===== config.mk =====
export PLATFORM = asap7
export DESIGN_NAME = fp_host_ctrl
export DESIGN_NICKNAME = d
export VERILOG_FILES = /design/src/rtl/fp_ctrl_pkg.sv /design/src/rtl/fp_host_ctrl_counter.sv /design/src/rtl/fp_host_ctrl.sv
export SDC_FILE = /design/constraint.sdc
export NUM_CORES = 1
export LEC_CHECK = 0
export BUFFER_PORTS_ARGS = -buffer_cell BUFx4_ASAP7_75t_R
export CAP_MARGIN = 20
export CELL_PAD_IN_SITES_DETAIL_PLACEMENT = 0
export CELL_PAD_IN_SITES_GLOBAL_PLACEMENT = 2
export CORE_UTILIZATION = 30
export CORNER = WC
export DETAILED_ROUTE_END_ITERATION = 7
export GPL_TIMING_DRIVEN = 1
export MAX_ROUTING_LAYER = M5
export PLACE_DENSITY_LB_ADDON = 0.1
export SETUP_SLACK_MARGIN = 2.0
export SLEW_MARGIN = 10
export SYNTH_ARGS = -nofsm -noshare
export SYNTH_HDL_FRONTEND = slang
export SYNTH_HIERARCHICAL = 1
export SYNTH_MINIMUM_KEEP_SIZE = 0
export SYNTH_SLANG_ARGS = --single-unit
export TNS_END_PERCENT = 50

===== constraint.sdc =====
# times in ps, capacitances in fF
create_clock -name clk -period 630 [get_ports clk]
set_input_delay 126 -clock clk [delete_from_list [all_inputs] [get_ports clk]]
set_output_delay 126 -clock clk [all_outputs]
set_load 0.5 [all_outputs]

===== src/rtl/fp_ctrl_pkg.sv =====
// Shared encodings for the fp_pipeline host controller: command ops, FSM states,
// load targets and memory depths.
package fp_ctrl_pkg;

   localparam int RUN_W_DEF        = 16;
   localparam int DEPTH_IMEM_DEF   = 4096;
   localparam int DEPTH_SCALAR_DEF = 64;
   localparam int DEPTH_BATCH_DEF  = 512;
   localparam int DEPTH_ENC_DEF    = 512;

   localparam logic [2:0] OP_LOAD_IMEM   = 3'd0;
   localparam logic [2:0] OP_LOAD_SCALAR = 3'd1;
   localparam logic [2:0] OP_LOAD_BATCH  = 3'd2;
   localparam logic [2:0] OP_RUN         = 3'd3;
   localparam logic [2:0] OP_READ_ENC    = 3'd4;

   localparam logic [2:0] ST_IDLE    = 3'd0;
   localparam logic [2:0] ST_LOAD    = 3'd1;
   localparam logic [2:0] ST_RUN     = 3'd2;
   localparam logic [2:0] ST_RD_ADDR = 3'd3;
   localparam logic [2:0] ST_RD_WAIT = 3'd4;
   localparam logic [2:0] ST_RD_OUT  = 3'd5;
   localparam logic [2:0] ST_FINISH  = 3'd6;

   typedef enum logic [1:0] {
      TGT_IMEM   = 2'd0,
      TGT_SCALAR = 2'd1,
      TGT_BATCH  = 2'd2,
      TGT_ENC    = 2'd3
   } target_e;

   function automatic logic is_legal_op(input logic [2:0] op);
      return op <= OP_READ_ENC;
   endfunction

   // Memory a command addresses; RUN has no target and maps to TGT_ENC harmlessly.
   function automatic target_e op_target(input logic [2:0] op);
      case (op)
         OP_LOAD_IMEM:   return TGT_IMEM;
         OP_LOAD_SCALAR: return TGT_SCALAR;
         OP_LOAD_BATCH:  return TGT_BATCH;
         default:        return TGT_ENC;
      endcase
   endfunction

   function automatic logic [11:0] wrap_inc(input logic [11:0] addr, input int depth);
      return (int'(addr) >= depth - 1) ? 12'd0 : addr + 12'd1;
   endfunction

endpackage


===== src/rtl/fp_host_ctrl_counter.sv =====
// Loadable down-counter used to time the RUN phase; last flags the final cycle.
module fp_host_ctrl_counter
   import fp_ctrl_pkg::*;
#(
   parameter int WIDTH = RUN_W_DEF
) (
   input  logic             clk,
   input  logic             reset,
   input  logic             load,
   input  logic [WIDTH-1:0] load_val,
   input  logic             dec,
   output logic             last
);

   logic [WIDTH-1:0] count;

   always_ff @(posedge clk) begin
      if (reset) begin
         count <= '0;
      end else if (load) begin
         count <= load_val;
      end else if (dec && (count != '0)) begin
         count <= count - WIDTH'(1);
      end
   end

   assign last = (count == WIDTH'(1));

endmodule


===== src/rtl/fp_host_ctrl.sv =====
// Host-side command controller for fp_pipeline: streams program/data loads,
// times pipeline runs and streams the encoded result memory back out.
module fp_host_ctrl
   import fp_ctrl_pkg::*;
#(
   parameter int RUN_W        = RUN_W_DEF,
   parameter int DEPTH_IMEM   = DEPTH_IMEM_DEF,
   parameter int DEPTH_SCALAR = DEPTH_SCALAR_DEF,
   parameter int DEPTH_BATCH  = DEPTH_BATCH_DEF,
   parameter int DEPTH_ENC    = DEPTH_ENC_DEF
) (
   input  logic             clk,
   input  logic             reset,

   input  logic             cmd_valid,
   output logic             cmd_ready,
   input  logic [2:0]       cmd_op,
   input  logic [RUN_W-1:0] cmd_len,

   input  logic             in_valid,
   output logic             in_ready,
   input  logic [31:0]      in_data,

   output logic             out_valid,
   input  logic             out_ready,
   output logic [15:0]      out_data,

   output logic             busy,
   output logic             done,
   output logic             err,

   output logic             pipe_en,
   output logic             imem_we,
   output logic             imem_re,
   output logic [11:0]      imem_addr,
   output logic [31:0]      imem_data,
   output logic             dmem_we_external_scalar,
   output logic             dmem_re_external_scalar,
   output logic [5:0]       dmem_addr_scalar,
   output logic [15:0]      dmem_data_scalar,
   output logic             dmem_we_external_batch,
   output logic             dmem_re_external_batch,
   output logic [8:0]       dmem_addr_batch,
   output logic [15:0]      dmem_data_batch,
   output logic             dmem_we_external_encoded,
   output logic             dmem_re_external_encoded,
   output logic [8:0]       dmem_addr_encoded,
   output logic [15:0]      dmem_data_encoded,
   input  logic [15:0]      dmem_out_encoded
);

   logic [2:0]       state;
   target_e          target_q;
   logic [RUN_W-1:0] remaining;
   logic [11:0]      addr_q;
   logic             accept;
   logic             beat;
   logic             run_last;

   function automatic int depth_of(input target_e t);
      case (t)
         TGT_IMEM:   return DEPTH_IMEM;
         TGT_SCALAR: return DEPTH_SCALAR;
         TGT_BATCH:  return DEPTH_BATCH;
         default:    return DEPTH_ENC;
      endcase
   endfunction

   // Unknown read data is replaced by zero in simulation so X never leaks downstream.
   function automatic logic [15:0] scrub(input logic [15:0] d);
`ifndef SYNTHESIS
      if ($isunknown(d)) return 16'h0000;
`endif
      return d;
   endfunction

   assign accept = cmd_valid && (state == ST_IDLE);
   assign beat   = in_valid && (state == ST_LOAD);

   fp_host_ctrl_counter #(.WIDTH(RUN_W)) u_run_cnt (
      .clk      (clk),
      .reset    (reset),
      .load     (accept && (cmd_op == OP_RUN)),
      .load_val (cmd_len),
      .dec      (state == ST_RUN),
      .last     (run_last)
   );

   // NOTE: state uses non-blocking assignments only; the memories behind these
   // ports are never cleared on reset, only the control state is.
   always_ff @(posedge clk) begin
      if (reset) begin
         state     <= ST_IDLE;
         target_q  <= TGT_IMEM;
         remaining <= '0;
         addr_q    <= '0;
         out_valid <= 1'b0;
         out_data  <= '0;
         err       <= 1'b0;
      end else begin
         case (state)
            ST_IDLE: begin
               if (accept) begin
                  if (!is_legal_op(cmd_op)) begin
                     err <= 1'b1;
                  end else begin
                     target_q  <= op_target(cmd_op);
                     remaining <= cmd_len;
                     addr_q    <= '0;
                     if (cmd_len == '0)              state <= ST_FINISH;
                     else if (cmd_op == OP_RUN)      state <= ST_RUN;
                     else if (cmd_op == OP_READ_ENC) state <= ST_RD_ADDR;
                     else                            state <= ST_LOAD;
                  end
               end
            end
            ST_LOAD: begin
               if (beat) begin
                  addr_q    <= wrap_inc(addr_q, depth_of(target_q));
                  remaining <= remaining - RUN_W'(1);
                  if (remaining == RUN_W'(1)) state <= ST_FINISH;
               end
            end
            ST_RUN: begin
               if (run_last) state <= ST_FINISH;
            end
            ST_RD_ADDR: state <= ST_RD_WAIT;
            ST_RD_WAIT: begin
               out_data  <= scrub(dmem_out_encoded);
               out_valid <= 1'b1;
               state     <= ST_RD_OUT;
            end
            ST_RD_OUT: begin
               if (out_ready) begin
                  out_valid <= 1'b0;
                  addr_q    <= wrap_inc(addr_q, DEPTH_ENC);
                  remaining <= remaining - RUN_W'(1);
                  state     <= (remaining == RUN_W'(1)) ? ST_FINISH : ST_RD_ADDR;
               end
            end
            ST_FINISH: state <= ST_IDLE;
            default:   state <= ST_IDLE;
         endcase
      end
   end

   assign cmd_ready = (state == ST_IDLE);
   assign in_ready  = (state == ST_LOAD);
   assign busy      = (state != ST_IDLE);
   assign done      = (state == ST_FINISH);
   assign pipe_en   = (state == ST_RUN);
   assign imem_re   = 1'b0;

   // NOTE: every output gets a default first so no path through the case infers a latch.
   always_comb begin
      imem_we                  = 1'b0;
      imem_addr                = '0;
      imem_data                = '0;
      dmem_we_external_scalar  = 1'b0;
      dmem_re_external_scalar  = 1'b0;
      dmem_addr_scalar         = '0;
      dmem_data_scalar         = '0;
      dmem_we_external_batch   = 1'b0;
      dmem_re_external_batch   = 1'b0;
      dmem_addr_batch          = '0;
      dmem_data_batch          = '0;
      dmem_we_external_encoded = 1'b0;
      dmem_re_external_encoded = 1'b0;
      dmem_addr_encoded        = '0;
      dmem_data_encoded        = '0;

      if (beat) begin
         case (target_q)
            TGT_IMEM: begin
               imem_we   = 1'b1;
               imem_addr = addr_q;
               imem_data = in_data;
            end
            TGT_SCALAR: begin
               dmem_we_external_scalar = 1'b1;
               dmem_addr_scalar        = addr_q[5:0];
               dmem_data_scalar        = in_data[15:0];
            end
            TGT_BATCH: begin
               dmem_we_external_batch = 1'b1;
               dmem_addr_batch        = addr_q[8:0];
               dmem_data_batch        = in_data[15:0];
            end
            default: begin
               dmem_we_external_encoded = 1'b1;
               dmem_addr_encoded        = addr_q[8:0];
               dmem_data_encoded        = in_data[15:0];
            end
         endcase
      end

      if (state == ST_RD_ADDR) begin
         dmem_re_external_encoded = 1'b1;
         dmem_addr_encoded        = addr_q[8:0];
      end
   end

endmodule


==> results of run 1 <==
-- synthesized netlist by cell type (all sizes together), types with 5 or more instances --
cell type	instances	area [sq um]
AND2	107	9.36
OAI21	12	1.40
NOR2	48	4.20
AND5	8	0.933
DFFHQN	67	19.5
XNOR2	8	1.30
AO21	28	2.45
AND4	24	2.49
NAND2	36	3.15
OR3	24	2.10
BUF	84	7.16
OR4	5	0.510
INV	58	2.62
AND3	27	2.38
AO221	5	0.729
OA211	29	3.38
OA21	14	1.43
AO32	9	1.05
OR2	10	0.875
AOI21	14	1.63
AOI221	5	1.02
-- power groups by stage --
stage | sequential [mW] | combinational [mW] | clock, mW
final | 0.199 | 0.472 | 0.0833
after global routing | 0.202 | 0.494 | 0.0878
after CTS | 0.200 | 0.468 | 0.0844
after detailed placement | 0.205 | 0.463 | 0
after global placement | 0.205 | 0.465 | 0
after floorplan | 0.197 | 0.407 | 0
-- flip-flops by register name, indices dropped and copies added (netlist names) --
name,flops
addr_q,12
err,1
out_data,16
out_valid,1
remaining,16
state,3
target_q,2
u_run_cnt/count,16
-- worst max path at each step --
| stage | endpoint | slack, ps | startpoint |
|---|---|---|---|
| 2_1_floorplan | dmem_data_batch[10] | 78 | state[0] |
| 6_report | dmem_data_encoded[6] | 26 | state[1] |
| 5_1_grt | dmem_data_encoded[6] | 1 | state[0] |
| 3_5_place_dp | imem_data[4] | 63 | state[2] |
| 3_3_place_gp | imem_data[9] | 70 | state[0] |
| 4_1_cts | dmem_addr_encoded[4] | 3 | state[1] |
-- repair_timing --
item                                    in CTS  in global routing
cloned                                       1                  0
setup buffers                                1                  5
pin swaps                                    0                  0
endpoints found under the hold margin        0                  0
resized for setup                            9                  3
endpoints found under the setup margin     104                 77
-- layer usage --
metal	vias up	wire, um
M1	2520	-
M2	3413	925
M3	372	947
M4	63	218
M5	0	69
M6	0	0
M7	-	0
-- worst max-delay path, cell delays in order, from the launching register on --
cell      delay (ps)
DFFHQNx1         110
AND3x4            59
AND4x1            63
BUFx2             69
AND2x2            47
BUFx4             34
-- cell type report --
class,count,area [sq um]
clock buffer,14,1.91
clock inverter,2,0.146
fill,1242,149
inverter,58,2.64
multi-input combinational,441,45.1
sequential,67,19.5
tap,116,3.38
tie,3,0.131
timing repair buffer,240,24.0
-- stage by stage --
stage          hold slack, ps  instance area [sq um]  utilization (%)  std cells
2_1_floorplan            87.4                   74.4                -        653
6_report                 78.7                   96.9             39.4        941
5_1_grt                  73.0                   96.9             39.4        941
3_5_place_dp             94.5                   93.9             38.2        918
4_1_cts                  75.5                   96.4             39.2        936
3_3_place_gp             94.5                   93.9             38.2        918
-- kinds of logic after synthesis --
| group | Yosys count |
|---|---|
| AOI/OAI and AO/OA | 133 |
| DFF | 67 |
| xor gates and xnor gates | 10 |
| buffers and inverters | 142 |
| other | 1 |
| and+or+nand+nor | 298 |
==> results_tabular.tex, run 1 <==
\begin{tabular}{lr}
\hline
Metric & Value \\
\hline
\multicolumn{2}{l}{\textbf{Clock network}} \\
\quad H-Tree Depth & 3 \\
\quad CTS tree & built \\
\quad Hold-fix buffers at CTS & 0 \\
\quad Clock insertion delay at the later pin of the skew report & 93 ps \\
\quad Clock tree sinks & 67 \\
\quad Root buffer selected by CTS & BUFx4 \\
\quad CTS clock-pin slew for the worst setup and hold paths & 34 ps \\
\quad Clock Path Buffers & 2 \\
\quad Number of clock buffers inserted by TritonCTS & 9 \\
\multicolumn{2}{l}{\textbf{Synthesis}} \\
\quad XOR/XNOR Fraction of Synth Area & 2.18\% \\
\quad Combinational family with the most area after synthesis & simple AND/OR/NAND/NOR gates \\
\quad Async SR Flop Fraction & 0\% \\
\quad Simple logic cell fraction of the synthesized area & 36.7\% \\
\quad Number of flip-flops and latches in the synthesized netlist & 67 \\
\quad Post-synthesis share of cell area spent on full adders, half adders and majority gates & 0\% \\
\quad Flip-flop cell with the highest count after synthesis & DFFHQNx1 \\
\quad Post-Syn Instances & 651 \\
\quad Number of different library cells in the post-synthesis netlist & 41 \\
\quad Avg Synthesized Cell Area & 0.114 sq um \\
\quad Complex-gate fraction of the synthesized area & 21.6\% \\
\quad Sequential-to-total area share from yosys stat & 26.3\% \\
\quad Netlist area before placement & 74.3 sq um \\
\quad Total of warnings raised by yosys & 33 \\
\multicolumn{2}{l}{\textbf{GRT}} \\
\quad GR Util All Layers & 10.5\% \\
\quad Remaining global-route overflow & 0 \\
\quad Peak-usage layer in the global routing report & M2 \\
\quad GR Util M4 & 3.24\% \\
\quad First-pass GRT wire length & 3.29 mm \\
\quad Vias in the first global route & 5844 \\
\quad GRT M3 Usage & 14.7\% \\
\quad M2 usage & 19.5\% \\
\quad Pin count of the biggest net entering global routing & 34 \\
\multicolumn{2}{l}{\textbf{Power and ir drop}} \\
\quad Standby leakage power & 1670 nW \\
\quad Cell area power density & 7790 nW/um\^{}2 \\
\quad Net Switching & 302 uW \\
\quad Internal power & 451 uW \\
\quad Largest voltage drop on the vdd net & 0.00260 V \\
\quad Clock power frac & 11.0\% \\
\quad Power consumption & 755 uW \\
\quad Switching share of power & 40.0\% \\
\quad Sequential share of power & 26.4\% \\
\quad Combinational share of power & 62.5\% \\
\multicolumn{2}{l}{\textbf{Critical path}} \\
\quad Critical Path End Type & primary output \\
\quad Endpoint of the lowest-slack register-to-register path & remaining[1] \\
\quad Worst Path Class, Setup & reg -> out \\
\quad Critical Path Source Type & register \\
\quad Worst-case register-to-register setup slack & 68 ps \\
\quad Worst Path Arrival & 478 ps \\
\quad Highest net fanout along the worst path & 17 \\
\quad FF-to-FF path depth & 8 \\
\quad Critical Path RT & 504 ps \\
\quad Critical R2R Launch & state[2] \\
\multicolumn{2}{l}{\textbf{Status}} \\
\quad Outcome & completed \\
\multicolumn{2}{l}{\textbf{Drt}} \\
\quad Via count & 6368 \\
\quad Mean routed wirelength per cell & 2.30 um \\
\quad Post-detailed-route count of antenna-violating nets & 0 \\
\quad Via density per instance & 6.77 \\
\quad Post-route DRC violation count & 0 \\
\quad Drt total wl & 2.16 mm \\
\quad Drt first-iter violations & 131 \\
\quad TritonRoute pass-1 iters & 4 \\
\multicolumn{2}{l}{\textbf{Hold path}} \\
\quad Class of the tightest hold or removal check & in -> reg \\
\quad Startpoint of the tightest hold check path & cmd\_len[6] \\
\quad Terminating pin of the worst hold path & u\_run\_cnt/count[6] \\
\quad Count of cells along the worst hold path & 3 \\
\multicolumn{2}{l}{\textbf{Flow run}} \\
\quad Max-capacitance violation count & 0 \\
\multicolumn{2}{l}{\textbf{STA}} \\
\quad Actual transition at the worst max-transition pin & 220 ps \\
\quad Final worst-path setup slack & 26.1 ps \\
\quad Maximum operating frequency & 1660 MHz \\
\quad Period utilisation layout & 95.9\% \\
\quad Shortest period the worst path allows & 604 ps \\
\quad Setup violation total in the final timing report & 0 \\
\quad Final setup skew & 7.85 ps \\
\quad Pins over their slew limit & 0 \\
\quad Unrepaired setup endpoints after global routing & true \\
\quad Worst rel slew slack & 31.2\% \\
\quad Hold violation count in the final report & 0 \\
\quad Fin Setup TNS & 0 ps \\
\multicolumn{2}{l}{\textbf{Die}} \\
\quad Cell row count & 58 \\
\quad Total core area & 246 sq um \\
\quad Die X-Extent & 17.7 um \\
\quad Height of the chip & 17.7 um \\
\quad Area of the die & 315 sq um \\
\quad Effective utilization at floorplan & 30.2\% \\
\quad Total I/O pin count & 219 \\
\multicolumn{2}{l}{\textbf{Placed design}} \\
\quad Number of input and output port buffers inserted & 215 \\
\quad Placer's final routability congestion estimate & 0.568 \\
\quad Worst setup slack after placement & 63.0 ps \\
\quad Total half-perimeter wirelength after legalization and detailed placement & 1.72 mm \\
\multicolumn{2}{l}{\textbf{Final layout}} \\
\quad Ratio of cells with drive above 1 in the final layout & 53.7\% \\
\quad Most common cell after layout, fill and taps aside & BUFx4 \\
\quad Final net count & 892 \\
\quad Area Overhead vs Synth & 30.3\% \\
\quad Highest-count cells in the layout ignoring fill and taps & 224 x BUFx4, 107 x AND2x2, 67 x DFFHQNx1 \\
\quad Antenna cell count & 0 \\
\hline
\end{tabular}
(Power assumes the default switching activity.)
==> run 2, diff against run 1 <==
--- a/config.mk
+++ b/config.mk
@@ -9,7 +9,7 @@
 export CAP_MARGIN = 20
 export CELL_PAD_IN_SITES_DETAIL_PLACEMENT = 0
 export CELL_PAD_IN_SITES_GLOBAL_PLACEMENT = 2
-export CORE_UTILIZATION = 30
+export CORE_UTILIZATION = 27
 export CORNER = WC
 export DETAILED_ROUTE_END_ITERATION = 7
 export GPL_TIMING_DRIVEN = 1
==> constraint.sdc (replaced) <==
# times in ps, capacitances in fF
create_clock -name clk -period 535 [get_ports clk]
set_input_delay 107 -clock clk [delete_from_list [all_inputs] [get_ports clk]]
set_output_delay 107 -clock clk [all_outputs]
set_load 0.5 [all_outputs]
==> results_tabular.tex, run 2 (synthesized netlist as in run 1, its figures left out) <==
\begin{tabular}{lr}
\hline
Metric & Value \\
\hline
\multicolumn{2}{l}{\textbf{STA}} \\
\quad Final setup skew & 7.01 ps \\
\quad Actual transition at the worst max-transition pin & 151 ps \\
\quad Shortest period the worst path allows & 568 ps \\
\quad Pins over their slew limit & 0 \\
\quad Maximum operating frequency & 1760 MHz \\
\quad Final worst-path setup slack & -33.2 ps \\
\quad Worst rel slew slack & 53.0\% \\
\quad Unrepaired setup endpoints after global routing & true \\
\quad Period utilisation layout & 106\% \\
\quad Hold violation count in the final report & 0 \\
\quad Setup violation total in the final timing report & 115 \\
\multicolumn{2}{l}{\textbf{Critical path}} \\
\quad Critical R2R Launch & state[1] \\
\quad Highest net fanout along the worst path & 8 \\
\quad Worst-case register-to-register setup slack & 23 ps \\
\quad Worst Path Arrival & 461 ps \\
\quad FF-to-FF path depth & 10 \\
\quad Worst Path Class, Setup & reg -> out \\
\quad Endpoint of the lowest-slack register-to-register path & u\_run\_cnt/count[10] \\
\quad Critical Path Source Type & register \\
\quad Critical Path End Type & primary output \\
\quad Critical Path RT & 428 ps \\
\multicolumn{2}{l}{\textbf{Placed design}} \\
\quad Post-Place Cell Area & 96.1 sq um \\
\quad Number of input and output port buffers inserted & 215 \\
\quad Total half-perimeter wirelength after legalization and detailed placement & 1.82 mm \\
\quad Worst setup slack after placement & 28.8 ps \\
\quad Placer's final routability congestion estimate & 0.599 \\
\multicolumn{2}{l}{\textbf{Drt}} \\
\quad Via count & 6485 \\
\quad Detail Route M3 WL & 1.06 mm \\
\quad TritonRoute pass-1 iters & 4 \\
\quad Uppermost routed layer & M5 \\
\quad Post-route DRC violation count & 0 \\
\quad Drt total wl & 2.34 mm \\
\quad Drt first-iter violations & 98 \\
\quad Length of routed wiring on M2 & 1.01 mm \\
\quad Mean routed wirelength per cell & 2.40 um \\
\quad Post-detailed-route count of antenna-violating nets & 0 \\
\quad Via density per instance & 6.67 \\
\quad M4 wirelength from detailed routing & 207 um \\
\multicolumn{2}{l}{\textbf{Final layout}} \\
\quad Largest registers & out\_data: 16 flops, remaining: 16 flops, u\_run\_cnt/count: 16 flops \\
\quad Highest-count cells in the layout ignoring fill and taps & 158 x BUFx4, 75 x AND2x2, 67 x DFFHQNx1 \\
\quad Most common cell after layout, fill and taps aside & BUFx4 \\
\quad Final net count & 919 \\
\quad Area Overhead vs Synth & 38.8\% \\
\quad Antenna cell count & 0 \\
\quad Ratio of cells with drive above 1 in the final layout & 55.4\% \\
\quad Final instance area & 103 sq um \\
\multicolumn{2}{l}{\textbf{Hold path}} \\
\quad Count of cells along the worst hold path & 3 \\
\quad Startpoint of the tightest hold check path & cmd\_len[7] \\
\quad Terminating pin of the worst hold path & u\_run\_cnt/count[7] \\
\quad Class of the tightest hold or removal check & in -> reg \\
\multicolumn{2}{l}{\textbf{Clock network}} \\
\quad Clock tree sinks & 67 \\
\quad Hold-fix buffers at CTS & 0 \\
\quad Number of clock buffers inserted by TritonCTS & 9 \\
\quad Root buffer selected by CTS & BUFx4 \\
\quad Clock insertion delay at the later pin of the skew report & 93 ps \\
\quad Clock Path Buffers & 2 \\
\quad CTS clock-pin slew for the worst setup and hold paths & 32 ps \\
\quad H-Tree Depth & 3 \\
\quad CTS tree & built \\
\multicolumn{2}{l}{\textbf{Status}} \\
\quad Violated checks & setup timing \\
\quad Outcome & finished with violations \\
\multicolumn{2}{l}{\textbf{Die}} \\
\quad Total I/O pin count & 219 \\
\quad Total core area & 272 sq um \\
\quad Area of the die & 346 sq um \\
\quad Effective utilization at floorplan & 27.3\% \\
\quad Cell row count & 61 \\
\quad Height of the chip & 18.6 um \\
\quad Die X-Extent & 18.6 um \\
\multicolumn{2}{l}{\textbf{GRT}} \\
\quad Pin count of the biggest net entering global routing & 34 \\
\quad Remaining global-route overflow & 0 \\
\quad First-pass GRT wire length & 3.46 mm \\
\quad Vias in the first global route & 6139 \\
\quad GR Util All Layers & 10.4\% \\
\multicolumn{2}{l}{\textbf{Power and ir drop}} \\
\quad Cell area power density & 8830 nW/um\^{}2 \\
\quad Largest voltage drop on the vdd net & 0.00323 V \\
\quad Power consumption & 911 uW \\
\quad Standby leakage power & 1900 nW \\
\multicolumn{2}{l}{\textbf{Flow run}} \\
\quad Max-capacitance violation count & 0 \\
\hline
\end{tabular}
[run 2: critical path: stages, from the launching register on]
cell	delay, ps
DFFHQNx1	99
INVx4	18
AND3x4	42
BUFx6f	24
AND4x2	83
BUFx6f	50
AND2x4	31
BUFx6f	21
[run 2: layer usage]
layer	GRT usage (%)	vias up
M1	-	2572
M2	18.7	3481
M3	15.5	369
M4	2.55	63
M5	2.02	0
M6	-	0
M7	-	-
[run 2: cell type report]
| type | count | area [sq um] |
|---|---|---|
| clock buffer | 14 | 1.76 |
| fill | 1365 | 169 |
| inverter | 58 | 2.65 |
| multi-input combinational | 442 | 47.2 |
| sequential | 67 | 19.5 |
| tap | 122 | 3.56 |
| tie | 3 | 0.131 |
| timing repair buffer | 266 | 28.3 |
[run 2: repair_timing]
| action | CTS | global route |
|---|---|---|
| pin swaps | 52 | 2 |
| endpoints found under the setup margin | 120 | 123 |
| gates cloned | 5 | 0 |
| resized for setup | 147 | 10 |
| setup buffers | 2 | 2 |
[run 2: report_power, final]
group / internal [mW] / switching (mW)
combinational: 0.306 / 0.289
sequential: 0.191 / 0.0347
clock: 0.0472 / 0.0416
total: 0.544 / 0.365
[run 2: how the worst max path moves through the flow]
stage	slack [ps]	cells after the start	from	to
after floorplan	7	10	state[0]	dmem_data_batch[10]
after global placement	31	9	state[0]	u_run_cnt/count[10]
after detailed placement	29	8	state[0]	addr_q[7]
after CTS	-51	7	state[0]	dmem_addr_encoded[8]
after global routing	-56	8	state[0]	imem_data[8]
final	-33	7	state[0]	dmem_data_encoded[15]
[run 2: stage by stage]
step                TNS (ps)  hold slack, ps  utilization [%]  instances
CTS                    -3842            57.4             37.7        970
global placement           0            95.3             35.3        949
global route           -4974            54.4             37.9        972
finish                 -2245            61.8             37.9        972
detailed placement         0            97.5             35.3        949
floorplan                  0            87.4                -        653
==> run 3, diff against run 2 <==
--- a/config.mk
+++ b/config.mk
@@ -15,7 +15,7 @@
 export GPL_TIMING_DRIVEN = 1
 export MAX_ROUTING_LAYER = M5
 export PLACE_DENSITY_LB_ADDON = 0.1
-export SETUP_SLACK_MARGIN = 2.0
+export SETUP_SLACK_MARGIN = 30.0
 export SLEW_MARGIN = 10
 export SYNTH_ARGS = -nofsm -noshare
 export SYNTH_HDL_FRONTEND = slang
==> results_tabular.tex, run 3 (synthesized netlist as in run 1, its figures left out) <==
\begin{tabular}{lr}
\hline
Metric & Value \\
\hline
\multicolumn{2}{l}{\textbf{Final layout}} \\
\quad Final non-filler cell total & 974 \\
\quad Most common cell after layout, fill and taps aside & BUFx4 \\
\quad Antenna cell count & 0 \\
\quad Ratio of cells with drive above 1 in the final layout & 56.3\% \\
\quad Largest registers & out\_data: 16 flops, remaining: 16 flops, u\_run\_cnt/count: 16 flops \\
\quad Final core utilization & 38.5\% \\
\quad Final net count & 919 \\
\quad Highest-count cells in the layout ignoring fill and taps & 163 x BUFx4, 78 x AND2x2, 67 x DFFHQNx1 \\
\quad Area Overhead vs Synth & 41.1\% \\
\quad Final instance area & 105 sq um \\
\multicolumn{2}{l}{\textbf{STA}} \\
\quad Fin Setup TNS & -1970 ps \\
\quad Final worst-path setup slack & -33.3 ps \\
\quad Hold violation count in the final report & 0 \\
\quad Worst Hold Slack & 59.1 ps \\
\quad Unrepaired setup endpoints after global routing & true \\
\quad Pins over their slew limit & 0 \\
\quad Period utilisation layout & 106\% \\
\quad Final setup skew & 6.54 ps \\
\quad Setup violation total in the final timing report & 110 \\
\quad Maximum operating frequency & 1760 MHz \\
\quad Worst rel slew slack & 51.4\% \\
\quad Shortest period the worst path allows & 568 ps \\
\quad Actual transition at the worst max-transition pin & 155 ps \\
\multicolumn{2}{l}{\textbf{Flow run}} \\
\quad Max-capacitance violation count & 0 \\
\multicolumn{2}{l}{\textbf{Die}} \\
\quad Effective utilization at floorplan & 27.3\% \\
\quad Area of the die & 346 sq um \\
\quad Total I/O pin count & 219 \\
\quad Die X-Extent & 18.6 um \\
\quad Height of the chip & 18.6 um \\
\quad Cell row count & 61 \\
\quad Total core area & 272 sq um \\
\multicolumn{2}{l}{\textbf{Drt}} \\
\quad Post-detailed-route count of antenna-violating nets & 0 \\
\quad Via count & 6598 \\
\quad Drt total wl & 2.36 mm \\
\quad Via density per instance & 6.77 \\
\quad Post-route DRC violation count & 0 \\
\quad TritonRoute pass-1 iters & 4 \\
\quad Drt first-iter violations & 165 \\
\quad Detail Route M3 WL & 1.11 mm \\
\quad Mean routed wirelength per cell & 2.42 um \\
\quad Length of routed wiring on M2 & 976 um \\
\quad M4 wirelength from detailed routing & 216 um \\
\multicolumn{2}{l}{\textbf{GRT}} \\
\quad Pin count of the biggest net entering global routing & 34 \\
\quad First-pass GRT wire length & 3.46 mm \\
\quad Vias in the first global route & 6235 \\
\quad GR Util All Layers & 10.4\% \\
\quad Remaining global-route overflow & 0 \\
\multicolumn{2}{l}{\textbf{Placed design}} \\
\quad Total half-perimeter wirelength after legalization and detailed placement & 1.83 mm \\
\quad Number of input and output port buffers inserted & 215 \\
\quad Placer's final routability congestion estimate & 0.605 \\
\quad Post-placement cell count & 949 \\
\quad Post-Place Cell Area & 96.2 sq um \\
\quad Worst setup slack after placement & 29.6 ps \\
\multicolumn{2}{l}{\textbf{Clock network}} \\
\quad Hold-fix buffers at CTS & 0 \\
\quad H-Tree Depth & 3 \\
\quad Clock insertion delay at the later pin of the skew report & 93 ps \\
\quad Clock tree sinks & 67 \\
\quad Number of clock buffers inserted by TritonCTS & 9 \\
\quad Clock Path Buffers & 2 \\
\quad Root buffer selected by CTS & BUFx4 \\
\quad CTS tree & built \\
\quad CTS clock-pin slew for the worst setup and hold paths & 35 ps \\
\multicolumn{2}{l}{\textbf{Critical path}} \\
\quad Stage delay of the slowest cell on the critical path & 99 ps \\
\quad Highest net fanout along the worst path & 4 \\
\quad Worst Path Class, Setup & reg -> out \\
\quad Slowest stage cell, crit path & DFFHQNx1 \\
\quad Most frequent cell on the critical path & BUFx6f \\
\quad Worst setup path startpoint & state[0] \\
\quad FF-to-FF path depth & 9 \\
\quad Critical R2R Launch & state[0] \\
\quad Critical Path RT & 428 ps \\
\quad Worst-case register-to-register setup slack & 32 ps \\
\quad Worst Path Arrival & 461 ps \\
\quad Critical path cell sequence & INVx4 -> AND3x4 -> BUFx6f -> AND4x2 -> BUFx6f -> NOR2x2 -> NOR2x1 -> BUFx4f \\
\quad Critical Path End Type & primary output \\
\quad Endpoint of the lowest-slack register-to-register path & u\_run\_cnt/count[10] \\
\quad Critical Path Source Type & register \\
\multicolumn{2}{l}{\textbf{Hold path}} \\
\quad Count of cells along the worst hold path & 3 \\
\quad Terminating pin of the worst hold path & u\_run\_cnt/count[7] \\
\quad Class of the tightest hold or removal check & in -> reg \\
\quad Startpoint of the tightest hold check path & cmd\_len[7] \\
\multicolumn{2}{l}{\textbf{Power and ir drop}} \\
\quad Combinational share of power & 62.8\% \\
\quad Sequential share of power & 23.3\% \\
\quad Clock power frac & 13.8\% \\
\quad Net Switching & 377 uW \\
\quad Standby leakage power & 1930 nW \\
\quad Power consumption & 972 uW \\
\quad Switching share of power & 38.8\% \\
\quad Largest voltage drop on the vdd net & 0.00334 V \\
\quad Internal power & 593 uW \\
\quad Cell area power density & 9270 nW/um\^{}2 \\
\multicolumn{2}{l}{\textbf{Status}} \\
\quad Outcome & finished with violations \\
\quad Violated checks & setup timing \\
\hline
\end{tabular}
[run 3: changes by cell type in the layout (fill, tap and decap cells not counted), moves of 2 or more]
cell	before	now
BUFx6f	38	42
BUFx4	158	163
BUFx4f	37	33
INVx1	54	52
AND2x4	32	29
BUFx24	0	4
AND2x2	75	78
BUFx10	3	0
BUFx2	36	32
[run 3: worst max-delay path by stage]
stage,to,slack [ps],cells after the start
floorplan,imem_data[10],27,9
CTS,imem_data[24],-45,8
finish,dmem_addr_encoded[1],-33,8
global route,dmem_addr_encoded[0],-54,8
detailed placement,u_run_cnt/count[10],30,9
global placement,state[1],21,8
[run 3: cell type report]
cell class,count,area (sq um)
Fill cell,1387,167
Multi-Input combinational cell,442,47.5
Timing Repair Buffer,266,28.4
Sequential cell,67,19.5
Tap cell,122,3.56
Clock buffer,15,2.86
Inverter,58,2.71
Tie cell,3,0.131
Clock inverter,1,0.102
[run 3: timing repair]
item / in CTS / in global routing
setup buffers: 3 / 1
gates resized for setup: 111 / 47
pin swaps: 37 / 24
cloned: 4 / 1
endpoints found under the setup margin: 125 / 150
[run 3: routing by layer]
layer	share of wire (%)	global-route usage, %
M7	0	-
M3	47	16.0
M5	2.5	1.85
M4	9.2	2.93
M6	0	-
M2	41	17.9
[run 3: critical path, delay by kind of cell, from the launching register on]
kind	cells	cell delay, ps
buffers and inverters	4	107
DFF	1	99
and+or+nand+nor	4	162
[run 3: power by group through the flow]
stage	Clock, mW	Combinational [mW]	Sequential (mW)
floorplan	0	0.481	0.232
global placement	0	0.578	0.231
detailed placement	0	0.578	0.231
CTS	0.136	0.593	0.226
global route	0.140	0.640	0.230
finish	0.135	0.611	0.227
